**src/rtl/booth_mul_seq.sv**
```systemverilog
// booth_mul_seq: iterative Booth multiplier, one recode/add/shift step per clock.
// Supports signed or unsigned operands per operation, selected with each start.
// Uses a start/ready/done handshake. The product is held until the next accepted start.
// Optional macro BOOTH_RADIX4_EN selects modified-Booth radix-4.
// That mode retires two bits per step. Without the macro the block is radix-2.
module booth_mul_seq #(
  parameter int WIDTH = 32,
  parameter int CNT_W = $clog2(WIDTH+2)
) (
  input  logic               clk,
  input  logic               rst,
  input  logic               start,
  input  logic               is_signed,
  input  logic [WIDTH-1:0]   a,
  input  logic [WIDTH-1:0]   b,
  output logic               ready,
  output logic               done,
  output logic [2*WIDTH-1:0] product
);

`ifdef BOOTH_RADIX4_EN
  // Two guard bits keep 2M representable for the most-negative operand.
  localparam int XW   = WIDTH + 2;
  localparam int LAST = WIDTH / 2;
`else
  // One guard bit keeps -M representable for the most-negative operand.
  localparam int XW   = WIDTH + 1;
  localparam int LAST = WIDTH;
`endif
  localparam logic [CNT_W-1:0] LAST_CNT = CNT_W'(LAST);

  typedef enum logic [1:0] {IDLE, RUN, DONE} state_t;

  state_t          state;
  logic [XW-1:0]   acc;
  logic [XW-1:0]   q;
  logic [XW-1:0]   m;
  logic            q_1;
  logic [CNT_W-1:0] count;

  logic [XW-1:0]   acc_next;
  logic [XW-1:0]   q_next;
  logic            q_1_next;
  logic [XW-1:0]   a_ext;
  logic [XW-1:0]   b_ext;

  assign a_ext = {{(XW-WIDTH){is_signed & a[WIDTH-1]}}, a};
  assign b_ext = {{(XW-WIDTH){is_signed & b[WIDTH-1]}}, b};

`ifdef BOOTH_RADIX4_EN
  // Sum is computed two bits wider so acc +/- 2M cannot wrap before the shift.
  logic [XW+1:0] m_x;
  logic [XW+1:0] m_x2;
  logic [XW+1:0] pp;
  logic [XW+1:0] sum;

  // Radix-4 step: recode {Q1,Q0,q_1} into 0, +/-M or +/-2M, add, shift right by 2.
  always_comb begin
    m_x  = {{2{m[XW-1]}}, m};
    m_x2 = {m_x[XW:0], 1'b0};
    case ({q[1], q[0], q_1})
      3'b001, 3'b010: pp = m_x;
      3'b011:         pp = m_x2;
      3'b100:         pp = -m_x2;
      3'b101, 3'b110: pp = -m_x;
      default:        pp = '0;
    endcase
    sum      = {{2{acc[XW-1]}}, acc} + pp;
    acc_next = sum[XW+1:2];
    q_next   = {sum[1:0], q[XW-1:2]};
    q_1_next = q[1];
  end
`else
  logic [XW-1:0] sum;

  // Radix-2 step: recode {Q0,q_1} into 0 or +/-M, add, shift right by 1.
  always_comb begin
    sum = acc;
    case ({q[0], q_1})
      2'b01:   sum = acc + m;
      2'b10:   sum = acc - m;
      default: sum = acc;
    endcase
    {acc_next, q_next, q_1_next} = {sum[XW-1], sum, q};
  end
`endif

  // Control FSM plus datapath registers; all outputs are registered.
  always_ff @(posedge clk) begin
    if (rst) begin
      state   <= IDLE;
      ready   <= 1'b1;
      done    <= 1'b0;
      product <= '0;
      count   <= '0;
      acc     <= '0;
      q       <= '0;
      m       <= '0;
      q_1     <= 1'b0;
    end else begin
      done <= 1'b0;
      case (state)
        IDLE, DONE: begin
          if (start) begin
            acc   <= '0;
            q_1   <= 1'b0;
            q     <= a_ext;
            m     <= b_ext;
            count <= '0;
            state <= RUN;
            ready <= 1'b0;
          end else begin
            state <= IDLE;
            ready <= 1'b1;
          end
        end
        RUN: begin
          acc   <= acc_next;
          q     <= q_next;
          q_1   <= q_1_next;
          count <= count + CNT_W'(1);
          if (count == LAST_CNT) begin
            // Low 2*WIDTH bits of {A,Q} hold the exact product; guard bits drop off.
`ifdef BOOTH_RADIX4_EN
            product <= {acc_next[WIDTH-3:0], q_next};
`else
            product <= {acc_next[WIDTH-2:0], q_next};
`endif
            done  <= 1'b1;
            state <= DONE;
            ready <= 1'b1;
          end
        end
        default: begin
          state <= IDLE;
          ready <= 1'b1;
        end
      endcase
    end
  end

endmodule
```
**config.mk**
```make
export PLATFORM = ihp-sg13g2
export DESIGN_NAME = booth_mul_seq
export DESIGN_NICKNAME = d
export VERILOG_FILES = /design/src/rtl/booth_mul_seq.sv
export SDC_FILE = /design/constraint.sdc
export NUM_CORES = 1
export LEC_CHECK = 0
export ABC_AREA = 1
export BUFFER_PORTS_ARGS = -buffer_cell sg13g2_buf_4
export CORE_AREA = 22 22 289 292
export DETAILED_ROUTE_END_ITERATION = 8
export DIE_AREA = 0 0 311 314
export GPL_TIMING_DRIVEN = 0
export PLACE_DENSITY = 0.39
export SYNTH_ARGS = -nofsm -noshare
export SYNTH_HDL_FRONTEND = slang
export SYNTH_SLANG_ARGS = --single-unit
```
**constraint.sdc**
```tcl
create_clock -name clk -period 7.21 [get_ports clk]
set_input_delay 0.721 -clock clk [delete_from_list [all_inputs] [get_ports clk]]
set_output_delay 0.721 -clock clk [all_outputs]
set_load 0.03 [all_outputs]
```
==> results of run 1 <==
==> power by group <==
group | internal, uW | switching, uW
logic | 177 | 290
registers | 1390 | 24.8
clock network | 665 | 336
==> final cells by class <==
class | instances | area share [%]
Multi-Input combinational cell | 839 | 34.1
Clock buffer | 49 | 6.59
Clock inverter | 13 | 0.310
Buffer | 72 | 2.75
Inverter | 127 | 3.03
Timing Repair Buffer | 202 | 10.6
Sequential cell | 173 | 37.1
Tie cell | 173 | 5.50
==> worst paths after layout <==
kind,cells past startpoint,from,to
setup reg to reg,38,q_1,acc[28]
setup / recovery,38,q_1,acc[28]
hold reg to reg,1,count[5],count[5]
hold / removal,1,count[5],count[5]
==> placed cells by master (no fill, tap or decap) <==
cell	n
nand2_2	22
buf_1	129
nor3_1	34
nand4_1	2
nand3b_1	1
a221oi_1	32
buf_4	135
xnor2_1	45
a21oi_1	138
buf_2	7
buf_8	35
nor2_2	12
a21oi_2	3
dfrbpq_1	173
or2_1	10
nand2_1	157
nor2b_1	35
nand2b_2	1
and3_1	5
xor2_1	9
a22oi_1	4
o21ai_1	133
nand3_1	64
buf_16	17
inv_1	140
and2_1	1
nor4_1	1
nand2b_1	54
nor2_1	75
nor3_2	1
tiehi	173
==> flip-flops by register name, summed over array words and instances (netlist names) <==
signal,cells
m,33
ready,1
count,6
q_1,1
done,1
acc,32
state,2
product,64
q,33
==> kinds of logic (layout without fill, tap and decap cells) <==
kind of cell / Yosys count / after routing / share of synthesized area, %
flops: 173 / 173 / 48.2
buf+inv: 199 / 463 / 7.50
compound gates: 310 / 310 / 17.1
simple gates: 475 / 475 / 22.7
xor+xnor: 54 / 54 / 4.46
other cells: 1 / 173 / 0.0413
==> per-layer routing <==
layer   part of all wire (%)  wire, um  track usage (%)  vias up
Metal5                 0.057        28                0        -
Metal4                  0.92       453           0.0793        2
Metal3                    47     23300             11.5       70
Metal2                    52     25300             15.3     3896
Metal1                     -         -                -     4860
==> per-stage QoR <==
stage	hold slack (ns)	util [%]	std cells	total power [uW]
2_1_floorplan	0.263	-	1384	1710
3_3_place_gp	0.285	29.0	1516	1870
3_5_place_dp	0.281	29.7	1586	1900
4_1_cts	0.289	31.9	1648	2910
5_1_grt	0.312	31.9	1648	3010
6_report	0.288	31.9	1648	2880
==> flow_summary_export.csv, run 1 <==
group,metric,value,unit
final_layout,finalNetCount,1705,
final_layout,fillers,4897,
cts,cts_resized,0,
power_and_ir_drop,cellPowerDensity,126,nW/um^2
worst_setup_path,crit_required,7.46,ns
worst_setup_path,start_kind,"register",
power_and_ir_drop,p_leak,3.14,uW
cts,root_buffer,"buf_8",
timing,rsz0062_at_grt,"false",
hold_path,min_path_type,"reg2reg",
logic_synthesis,yosys-top-cells-count,"dfrbpq_1, nand2_1, a21oi_1, o21ai_1, inv_1",
drt,finalWirelength,49.0,mm
logic_synthesis,synth_top_area_share,48.2,%
outcome,violations,"fanout limit",
logic_synthesis,ys_seq_elements,173,
worst_setup_path,slowest_stage,"buf_1",
timing,worst_slew_pin_slew,0.351,ns
logic_synthesis,synth_largest_area_cell,"dfrbpq_1",
cts,cts.sinks,173,
cts,cts-buffers-inserted,49,
global_routing,grt_usage,6.63,%
timing,max_slew_margin,86.0,%
final_layout,design_area,22800,um^2
final_layout,regArea,8480,um^2
timing,finalSetupViolCount,0,
timing,hold_violations,0,
global_routing,first_global_vias,9396,
worst_setup_path,crit_top_cell,"nand2_1",
drt,wl_per_cell,29.7,um
cts,path_clk_slew,0.03,ns
worst_setup_path,path_max_fanout,8,
timing,post-route-min-period,3.43,ns
drt,dr.pass1.iters,4,
floorplan,rows,71,
placed_design,post-place-ws,3.77,ns
timing,fmaxAchievable,292,MHz
logic_synthesis,synth_most_common_cell,"dfrbpq_1",
floorplan,initial_core_util,24.6,%
worst_setup_path,r2r_slack,3.78,ns
drt,vias,8828,
drt,drc,0,
logic_synthesis,synth_cell_types,31,
worst_setup_path,cp.buffers_inverters,5,
worst_setup_path,crit_type,"reg2reg",
timing,final.setup.tns,0,ns
job,maxCapViolations,0,
drt,vias_per_cell,5.36,
cts,htreeDepth,5,
logic_synthesis,syn_area,17600,um^2
floorplan,die-area,97700,um^2
timing,drv_fanout,1,
outcome,outcome,"finished with violations",
worst_setup_path,arrival,3.68,ns
drt,drtAntennaViolNets,0,
floorplan,pin_count,134,
global_routing,overflow,0,
cts,clock_path_buffers,3,
floorplan,die_x,311,um
global_routing,grt_pass1_wl,71.4,mm
cts,cts_tree,"done",
logic_synthesis,yosys_warnings,1,
placed_design,hpwl,40.2,mm
placed_design,portBuffers,132,
logic_synthesis,seq_area_frac_synth,48.2,%
placed_design,routabilityCongestion,0.530,
final_layout,diodes,0,
cts,clk_latency,0.38,ns
logic_synthesis,synth_ff_type,"dfrbpq_1",
final_layout,area_growth,29.8,%
timing,finalCritPeriodShare,47.6,%
global_routing,grt_antenna_before_repair,0,
floorplan,tap_cells,0,
logic_synthesis,syn_avg_cell_area,14.5,um^2
placed_design,dpl_cell_area,21300,um^2
final_layout,post_route_cells_drive_above_1_share,14.1,%
timing,fin_ws,3.78,ns
floorplan,core-area,71600,um^2
logic_synthesis,synth_area_leaders,"dfrbpq_1, a21oi_1, o21ai_1",
worst_setup_path,cp_top_family,"simple AND/OR/NAND/NOR gates",
floorplan,die_height,314,um
cts,cts_setup_buffers,0,
final_layout,multi_input_area,7780,um^2
worst_setup_path,critPathMaxStageDelay,0.25,ns
timing,finalMaxSlewViolations,0,
logic_synthesis,netlist_instances,1212,
worst_setup_path,end_kind,"register",
drt,drt_iter0_drc,326,
timing,fin_skew,0.00629,ns
power_and_ir_drop,ir_worst_vdd,4150,uV
cts,cts-hold-fix-buffers,0,
global_routing,grt_max_degree,17,
No activity file was read; power rests on OpenSTA's default activity.
==> run 2, diff against run 1 <==
==> config.mk (replaced) <==
export PLATFORM = ihp-sg13g2
export DESIGN_NAME = booth_mul_seq
export DESIGN_NICKNAME = d
export VERILOG_FILES = /design/src/rtl/booth_mul_seq.sv
export SDC_FILE = /design/constraint.sdc
export NUM_CORES = 1
export LEC_CHECK = 0
export ABC_AREA = 0
export BUFFER_PORTS_ARGS = -buffer_cell sg13g2_buf_4
export CORE_AREA = 22 22 322 325
export DETAILED_ROUTE_END_ITERATION = 8
export DIE_AREA = 0 0 344 347
export GPL_TIMING_DRIVEN = 0
export PLACE_DENSITY = 0.38
export SYNTH_ARGS = -nofsm -noshare
export SYNTH_HDL_FRONTEND = slang
export SYNTH_SLANG_ARGS = --single-unit
==> constraint.sdc (replaced) <==
create_clock -name clk -period 3.45 [get_ports clk]
set_input_delay 0.345 -clock clk [delete_from_list [all_inputs] [get_ports clk]]
set_output_delay 0.345 -clock clk [all_outputs]
set_load 0.03 [all_outputs]
==> run 2 against run 1 <==
The flow still finishes with violations (fanout limit). Synthesized cell count increased by 35%. Flip-flop and latch count is the same. Count of clock-buffer cells in the layout stayed put. Die area increased by 22%. Maximum frequency grew 5.3%. Via count is 43% higher. First-iteration DRC count rose by 83%. Sequential share of layout area is 7.7 points lower. Critical path depth shrank 16.
==> flow_summary_export.csv, run 2 <==
group,metric,value,unit
outcome,outcome,"finished with violations",
outcome,violations,"fanout limit",
floorplan,rows,79,
cts,clk_latency,0.31,ns
cts,path_clk_slew,0.02,ns
cts,cts_tree,"done",
timing,hold_violations,0,
logic_synthesis,synth_area_leaders,"dfrbpq_1, nand2_1, a21oi_1",
cts,clock_path_buffers,3,
power_and_ir_drop,cellPowerDensity,230,nW/um^2
worst_setup_path,crit_type,"reg2reg",
final_layout,regArea,8480,um^2
global_routing,first_global_vias,12800,
global_routing,overflow,0,
global_routing,grt-busiest-layer,"Metal2",
worst_setup_path,cp-startpoint,"m[0]",
worst_setup_path,path_max_fanout,8,
logic_synthesis,synth_top_area_share,38.0,%
final_layout,top_regs,"product (64), m (33), q (33)",
worst_setup_path,start_kind,"register",
final_layout,utilization,32.2,%
logic_synthesis,synth_xor_area_share,7.23,%
power_and_ir_drop,clockPowerShare,44.0,%
drt,drc,0,
drt,vias,12600,
floorplan,die_x,344,um
worst_setup_path,crit_required,3.64,ns
hold_path,holdPathStages,3,
hold_path,min_path_type,"in2reg",
final_layout,design_area,28800,um^2
logic_synthesis,netlist_instances,1642,
cts,cts.sinks,173,
floorplan,initial_core_util,24.9,%
floorplan,die_height,347,um
global_routing,grt_antenna_before_repair,0,
final_layout,layout_common_cells,"nand2_1, buf_1, a21oi_1",
power_and_ir_drop,p_sw_share,21.4,%
cts,root_buffer,"buf_16",
logic_synthesis,syn_avg_cell_area,13.6,um^2
timing,worst_slew_pin_slew,0.496,ns
timing,finalCritPeriodShare,94.4,%
timing,post-route-min-period,3.26,ns
timing,finalMaxSlewViolations,0,
final_layout,largest_reg_flops,64,
global_routing,grt_max_degree,17,
drt,wl_metal2,36.4,mm
timing,max_slew_margin,80.2,%
timing,drv_fanout,1,
placed_design,dpl_cell_area,26300,um^2
logic_synthesis,synth_comb_area_leader,"simple AND/OR/NAND/NOR gates",
power_and_ir_drop,ir_worst_vdd,11700,uV
final_layout,diodes,0,
global_routing,grt_util_metal3,13.2,%
floorplan,tap_cells,0,
drt,wl_metal3,33.2,mm
power_and_ir_drop,p_sw,1420,uW
power_and_ir_drop,p_leak,3.92,uW
logic_synthesis,yosys-top-cells-count,"nand2_1, a21oi_1, dfrbpq_1, nor2_1, buf_1",
worst_setup_path,timing.rr.start,"m[0]",
logic_synthesis,synth_cell_types,43,
logic_synthesis,synth_compound_area_share,18.8,%
logic_synthesis,synth_largest_area_cell,"dfrbpq_1",
final_layout,post_route_cells_drive_above_1_share,12.5,%
power_and_ir_drop,seqPwrFrac,42.5,%
placed_design,routabilityCongestion,0.513,
drt,dr.pass1.iters,4,
timing,fin_skew,0.00682,ns
drt,wl_metal4,1.46,mm
worst_setup_path,end_kind,"register",
logic_synthesis,syn_area,22300,um^2
final_layout,multi_input_area,11900,um^2
drt,finalWirelength,71.1,mm
hold_path,worstHoldStart,"b[22]",
power_and_ir_drop,p_int,5200,uW
floorplan,die-area,119000,um^2
logic_synthesis,yosys.area_share.simple,26.8,%
drt,vias_per_cell,5.89,
logic_synthesis,synth_ff_type,"dfrbpq_1",
final_layout,regMostFlops,"product",
logic_synthesis,ys_seq_elements,173,
global_routing,metal2_usage,18.3,%
placed_design,hpwl,58.7,mm
final_layout,fillers,6092,
global_routing,metal4_usage,0.0317,%
global_routing,grt_usage,7.79,%
final_layout,finalNetCount,2198,
cts,cts-buffers-inserted,49,
worst_setup_path,arrival,3.44,ns
global_routing,grt_pass1_wl,102,mm
power_and_ir_drop,combPwrFrac,13.5,%
timing,fmaxAchievable,307,MHz
final_layout,area_growth,29.2,%
logic_synthesis,synth_mux_area_share,0.741,%
drt,drt_iter0_drc,595,
floorplan,core-area,89400,um^2
drt,wl_per_cell,33.2,um
placed_design,portBuffers,132,
logic_synthesis,yosys_warnings,1,
worst_setup_path,ff2ff_path_depth,22,
cts,htreeDepth,5,
final_layout,final_common_cell,"nand2_1",
timing,finalSetupViolCount,0,
floorplan,pin_count,134,
drt,drtAntennaViolNets,0,
logic_synthesis,seq_area_frac_synth,38.0,%
job,maxCapViolations,0,
logic_synthesis,synth_most_common_cell,"nand2_1",
==> run 2: changes by cell type after synthesis, moves of 43 or more <==
cell     previous run  this run
a21oi_1           138       227
nor2_1             75       167
nand2_1           157       291
inv_1             127        45
a22oi_1             4        53
xnor2_1            45        88
buf_1              59       118
==> run 2: per-layer routing <==
metal / share of wire (%) / vias to the layer above
Metal3: 47 / 234
Metal5: 0.018 / -
Metal2: 51 / 5855
Metal1: - / 6510
Metal4: 2.1 / 6
==> run 2: cell families after synthesis <==
family                    Yosys count
AOI/OAI and AO/OA                 430
xor gates and xnor gates          111
buffers and inverters             205
DFF                               173
muxes                               9
other                               1
and+or+nand+nor                   713
==> run 2: power groups by stage <==
| stage | logic [uW] | registers [uW] | clock network, uW |
|---|---|---|---|
| 2_1_floorplan | 573 | 2830 | 0 |
| 3_3_place_gp | 826 | 2830 | 0 |
| 3_5_place_dp | 875 | 2830 | 0 |
| 4_1_cts | 890 | 2810 | 2950 |
| 5_1_grt | 994 | 2820 | 3050 |
| 6_report | 897 | 2810 | 2910 |
==> run 2: through the flow <==
step	TNS [ns]	cells	setup WS [ns]	hold slack [ns]	power, uW
floorplan	0	1814	0.955	0.283	3400
global placement	0	1946	0.0808	0.290	3660
detailed placement	-17.76	2058	-0.626	0.295	3710
CTS	0	2123	0.0145	0.151	6660
global route	-0.00127	2141	-0.00127	0.151	6860
finish	0	2141	0.192	0.211	6620
==> run 2: area by class of cell <==
class / instances / share of cell area (%)
clock buffers: 49 / 7.72
multi-input cells: 1263 / 41.5
plain buffers: 155 / 5.58
repair buffers: 266 / 10.2
clock inverters: 13 / 0.246
flip-flops and latches: 173 / 29.4
inverters: 49 / 0.951
tie cells: 173 / 4.36
==> run 2: worst paths after layout <==
kind | to | slack (ns)
worst max-delay path | acc[29] | 0.19
worst min-delay path | m[22] | 0.21
worst max register to register | acc[29] | 0.19
worst min register to register | product[5] | 0.30
==> run 2: critical path, cell delays in order (launching register included) <==
cell      delay (ns)
dfrbpq_1        0.21
buf_16          0.09
buf_1           0.15
nor4_2          0.19
buf_8           0.13
nand3_1         0.10
buf_4           0.13
buf_1           0.19
nor4_2          0.22
nor2_2          0.08
xnor2_1         0.20
nand2_2         0.09
nand3_1         0.20
nor3_2          0.12
a221oi_1        0.09
buf_2           0.11
a21o_2          0.17
o21ai_1         0.12
a221oi_1        0.09
nand2b_1        0.13
xnor2_1         0.13
o21ai_1         0.10
and2_1          0.11
==> run 2: what timing repair did <==
| item | in CTS | in global routing |
|---|---|---|
| pin swaps | 3 | 9 |
| setup buffers | 4 | 18 |
| cloned | 0 | 0 |
| resized for setup | 16 | 6 |
| endpoints found under the setup margin | 61 | 22 |
| hold buffers | 0 | 0 |
==> run 3, diff against run 2 <==
==> config.mk (replaced) <==
export PLATFORM = ihp-sg13g2
export DESIGN_NAME = booth_mul_seq
export DESIGN_NICKNAME = d
export VERILOG_FILES = /design/src/rtl/booth_mul_seq.sv
export SDC_FILE = /design/constraint.sdc
export NUM_CORES = 1
export LEC_CHECK = 0
export ABC_AREA = 1
export BUFFER_PORTS_ARGS = -buffer_cell sg13g2_buf_4
export CORE_AREA = 22 22 289 292
export DETAILED_ROUTE_END_ITERATION = 8
export DIE_AREA = 0 0 311 314
export GPL_TIMING_DRIVEN = 0
export PLACE_DENSITY = 0.39
export SYNTH_ARGS = -nofsm -noshare
export SYNTH_HDL_FRONTEND = slang
export SYNTH_SLANG_ARGS = --single-unit
==> run 3 against run 2 <==
First-iteration DRC count is 44% lower. Utilization is essentially flat. The run still ends with fanout limit unresolved. Combinational power grew 11%. Worst hold slack got worse by 0.063 ns.
==> flow_summary_export.csv, run 3 (synthesized netlist as in run 1, its figures left out) <==
group,metric,value,unit
drt,drt_iter0_drc,334,
worst_setup_path,crit_top_cell,"nand2_2",
power_and_ir_drop,ir_worst_vdd,8350,uV
worst_setup_path,crit_type,"reg2reg",
placed_design,post-place-ws,0.0136,ns
floorplan,rows,71,
floorplan,pin_count,134,
timing,worst_slew_pin_slew,0.336,ns
drt,wl_per_cell,29.5,um
floorplan,tap_cells,0,
floorplan,initial_core_util,24.6,%
cts,path_clk_slew,0.03,ns
worst_setup_path,crit_required,3.71,ns
final_layout,final_common_cell,"tiehi",
final_layout,area_growth,31.3,%
drt,vias,8905,
cts,cts_tree,"done",
cts,cts.sinks,173,
final_layout,post_route_cells_drive_above_1_share,15.6,%
power_and_ir_drop,cellPowerDensity,262,nW/um^2
worst_setup_path,path_max_fanout,6,
final_layout,diodes,0,
cts,root_buffer,"buf_8",
global_routing,grt_usage,6.64,%
worst_setup_path,critPathMaxStageDelay,0.20,ns
drt,drc,0,
drt,vias_per_cell,5.33,
global_routing,first_global_vias,9407,
timing,fin_ws,0.187,ns
placed_design,hpwl,40.2,mm
floorplan,die_x,311,um
timing,finalMaxSlewViolations,0,
global_routing,overflow,0,
timing,post-route-min-period,3.26,ns
power_and_ir_drop,p_leak,3.12,uW
final_layout,layout_common_cells,"tiehi, dfrbpq_1, nand2_1",
placed_design,routabilityCongestion,0.530,
outcome,violations,"fanout limit",
floorplan,core-area,71600,um^2
final_layout,utilization,32.2,%
timing,max_slew_margin,86.6,%
global_routing,grt_max_degree,17,
floorplan,die-area,97700,um^2
final_layout,top_regs,"product (64), m (33), q (33)",
outcome,outcome,"finished with violations",
global_routing,grt_antenna_before_repair,0,
drt,drtAntennaViolNets,0,
global_routing,grt_pass1_wl,71.4,mm
worst_setup_path,arrival,3.52,ns
timing,rsz0062_at_grt,"true",
worst_setup_path,start_kind,"register",
cts,clock_path_buffers,3,
placed_design,portBuffers,132,
drt,finalWirelength,49.3,mm
cts,cts-buffers-inserted,49,
final_layout,regMostFlops,"product",
timing,finalSetupViolCount,0,
timing,hold_violations,0,
final_layout,finalNetCount,1728,
drt,dr.pass1.iters,4,
hold_path,min_path_type,"in2reg",
timing,finalCritPeriodShare,94.6,%
final_layout,largest_reg_flops,64,
timing,drv_fanout,1,
job,maxCapViolations,0,
cts,htreeDepth,5,
worst_setup_path,slowest_stage,"dfrbpq_2",
worst_setup_path,end_kind,"register",
cts,cts-hold-fix-buffers,0,
cts,clk_latency,0.38,ns
timing,fin_skew,0.00535,ns
timing,fmaxAchievable,307,MHz
floorplan,die_height,314,um
run 3: path summary, 6_finish.rpt:
path / slack (ns) / cells after the start / to / from
hold reg to reg: 0.29 / 1 / count[5] / count[5]
setup / recovery: 0.19 / 34 / acc[30] / m[0]
setup reg to reg: 0.19 / 34 / acc[30] / m[0]
hold / removal: 0.15 / 3 / m[31] / b[31]
run 3: layout make-up:
| type | instances | area (um^2) |
|---|---|---|
| Inverter | 127 | 691 |
| Timing Repair Buffer | 226 | 2630 |
| Sequential cell | 173 | 8480 |
| Clock inverter | 13 | 70.8 |
| Clock buffer | 49 | 1500 |
| Buffer | 71 | 582 |
| Tie cell | 173 | 1260 |
| Fill cell | 4905 | 48500 |
| Multi-Input combinational cell | 839 | 7880 |
run 3: power breakdown:
| part | switching, uW | internal, uW | total (uW) |
|---|---|---|---|
| Sequential | 52.1 | 2900 | 2950 |
| Combinational | 616 | 387 | 1000 |
| Clock | 703 | 1390 | 2090 |
| Total | 1370 | 4670 | 6050 |
run 3: through the flow:
stage | hold slack, ns | power [uW] | TNS (ns) | cell area (um^2) | std cells
after floorplan | 0.263 | 3580 | 0 | 18800 | 1384
after CTS | 0.105 | 6090 | 0 | 22900 | 1650
after detailed placement | 0.281 | 3960 | 0 | 21300 | 1586
final | 0.147 | 6050 | 0 | 23100 | 1671
after global placement | 0.285 | 3910 | 0 | 20700 | 1516
after global routing | 0.115 | 6320 | -1.39 | 23100 | 1671
run 3: routing by layer:
metal | vias up | GRT usage (%) | share of wire [%] | routed length (um)
Metal5 | - | 0 | 0 | 0
Metal4 | 0 | 0.0793 | 1.2 | 605
Metal3 | 74 | 11.5 | 47 | 23400
Metal2 | 3928 | 15.3 | 51 | 25400
Metal1 | 4903 | - | - | -
run 3: worst max-delay path: cells and delay by family, from the launching register on:
family | cells | cell delay (ns)
AND/OR/NAND/NOR | 29 | 2.34
flip-flops | 1 | 0.20
buffers and inverters | 1 | 0.11
XOR/XNOR | 1 | 0.18
AO/OA/AOI/OAI | 3 | 0.30
run 3: repair_timing:
| action | 4_1_cts | 5_1_grt |
|---|---|---|
| pin swaps | 0 | 26 |
| endpoints found under the setup margin | 2 | 16 |
| setup buffers | 2 | 22 |
| gates resized for setup | 1 | 28 |
| hold endpoints to repair | 0 | 0 |
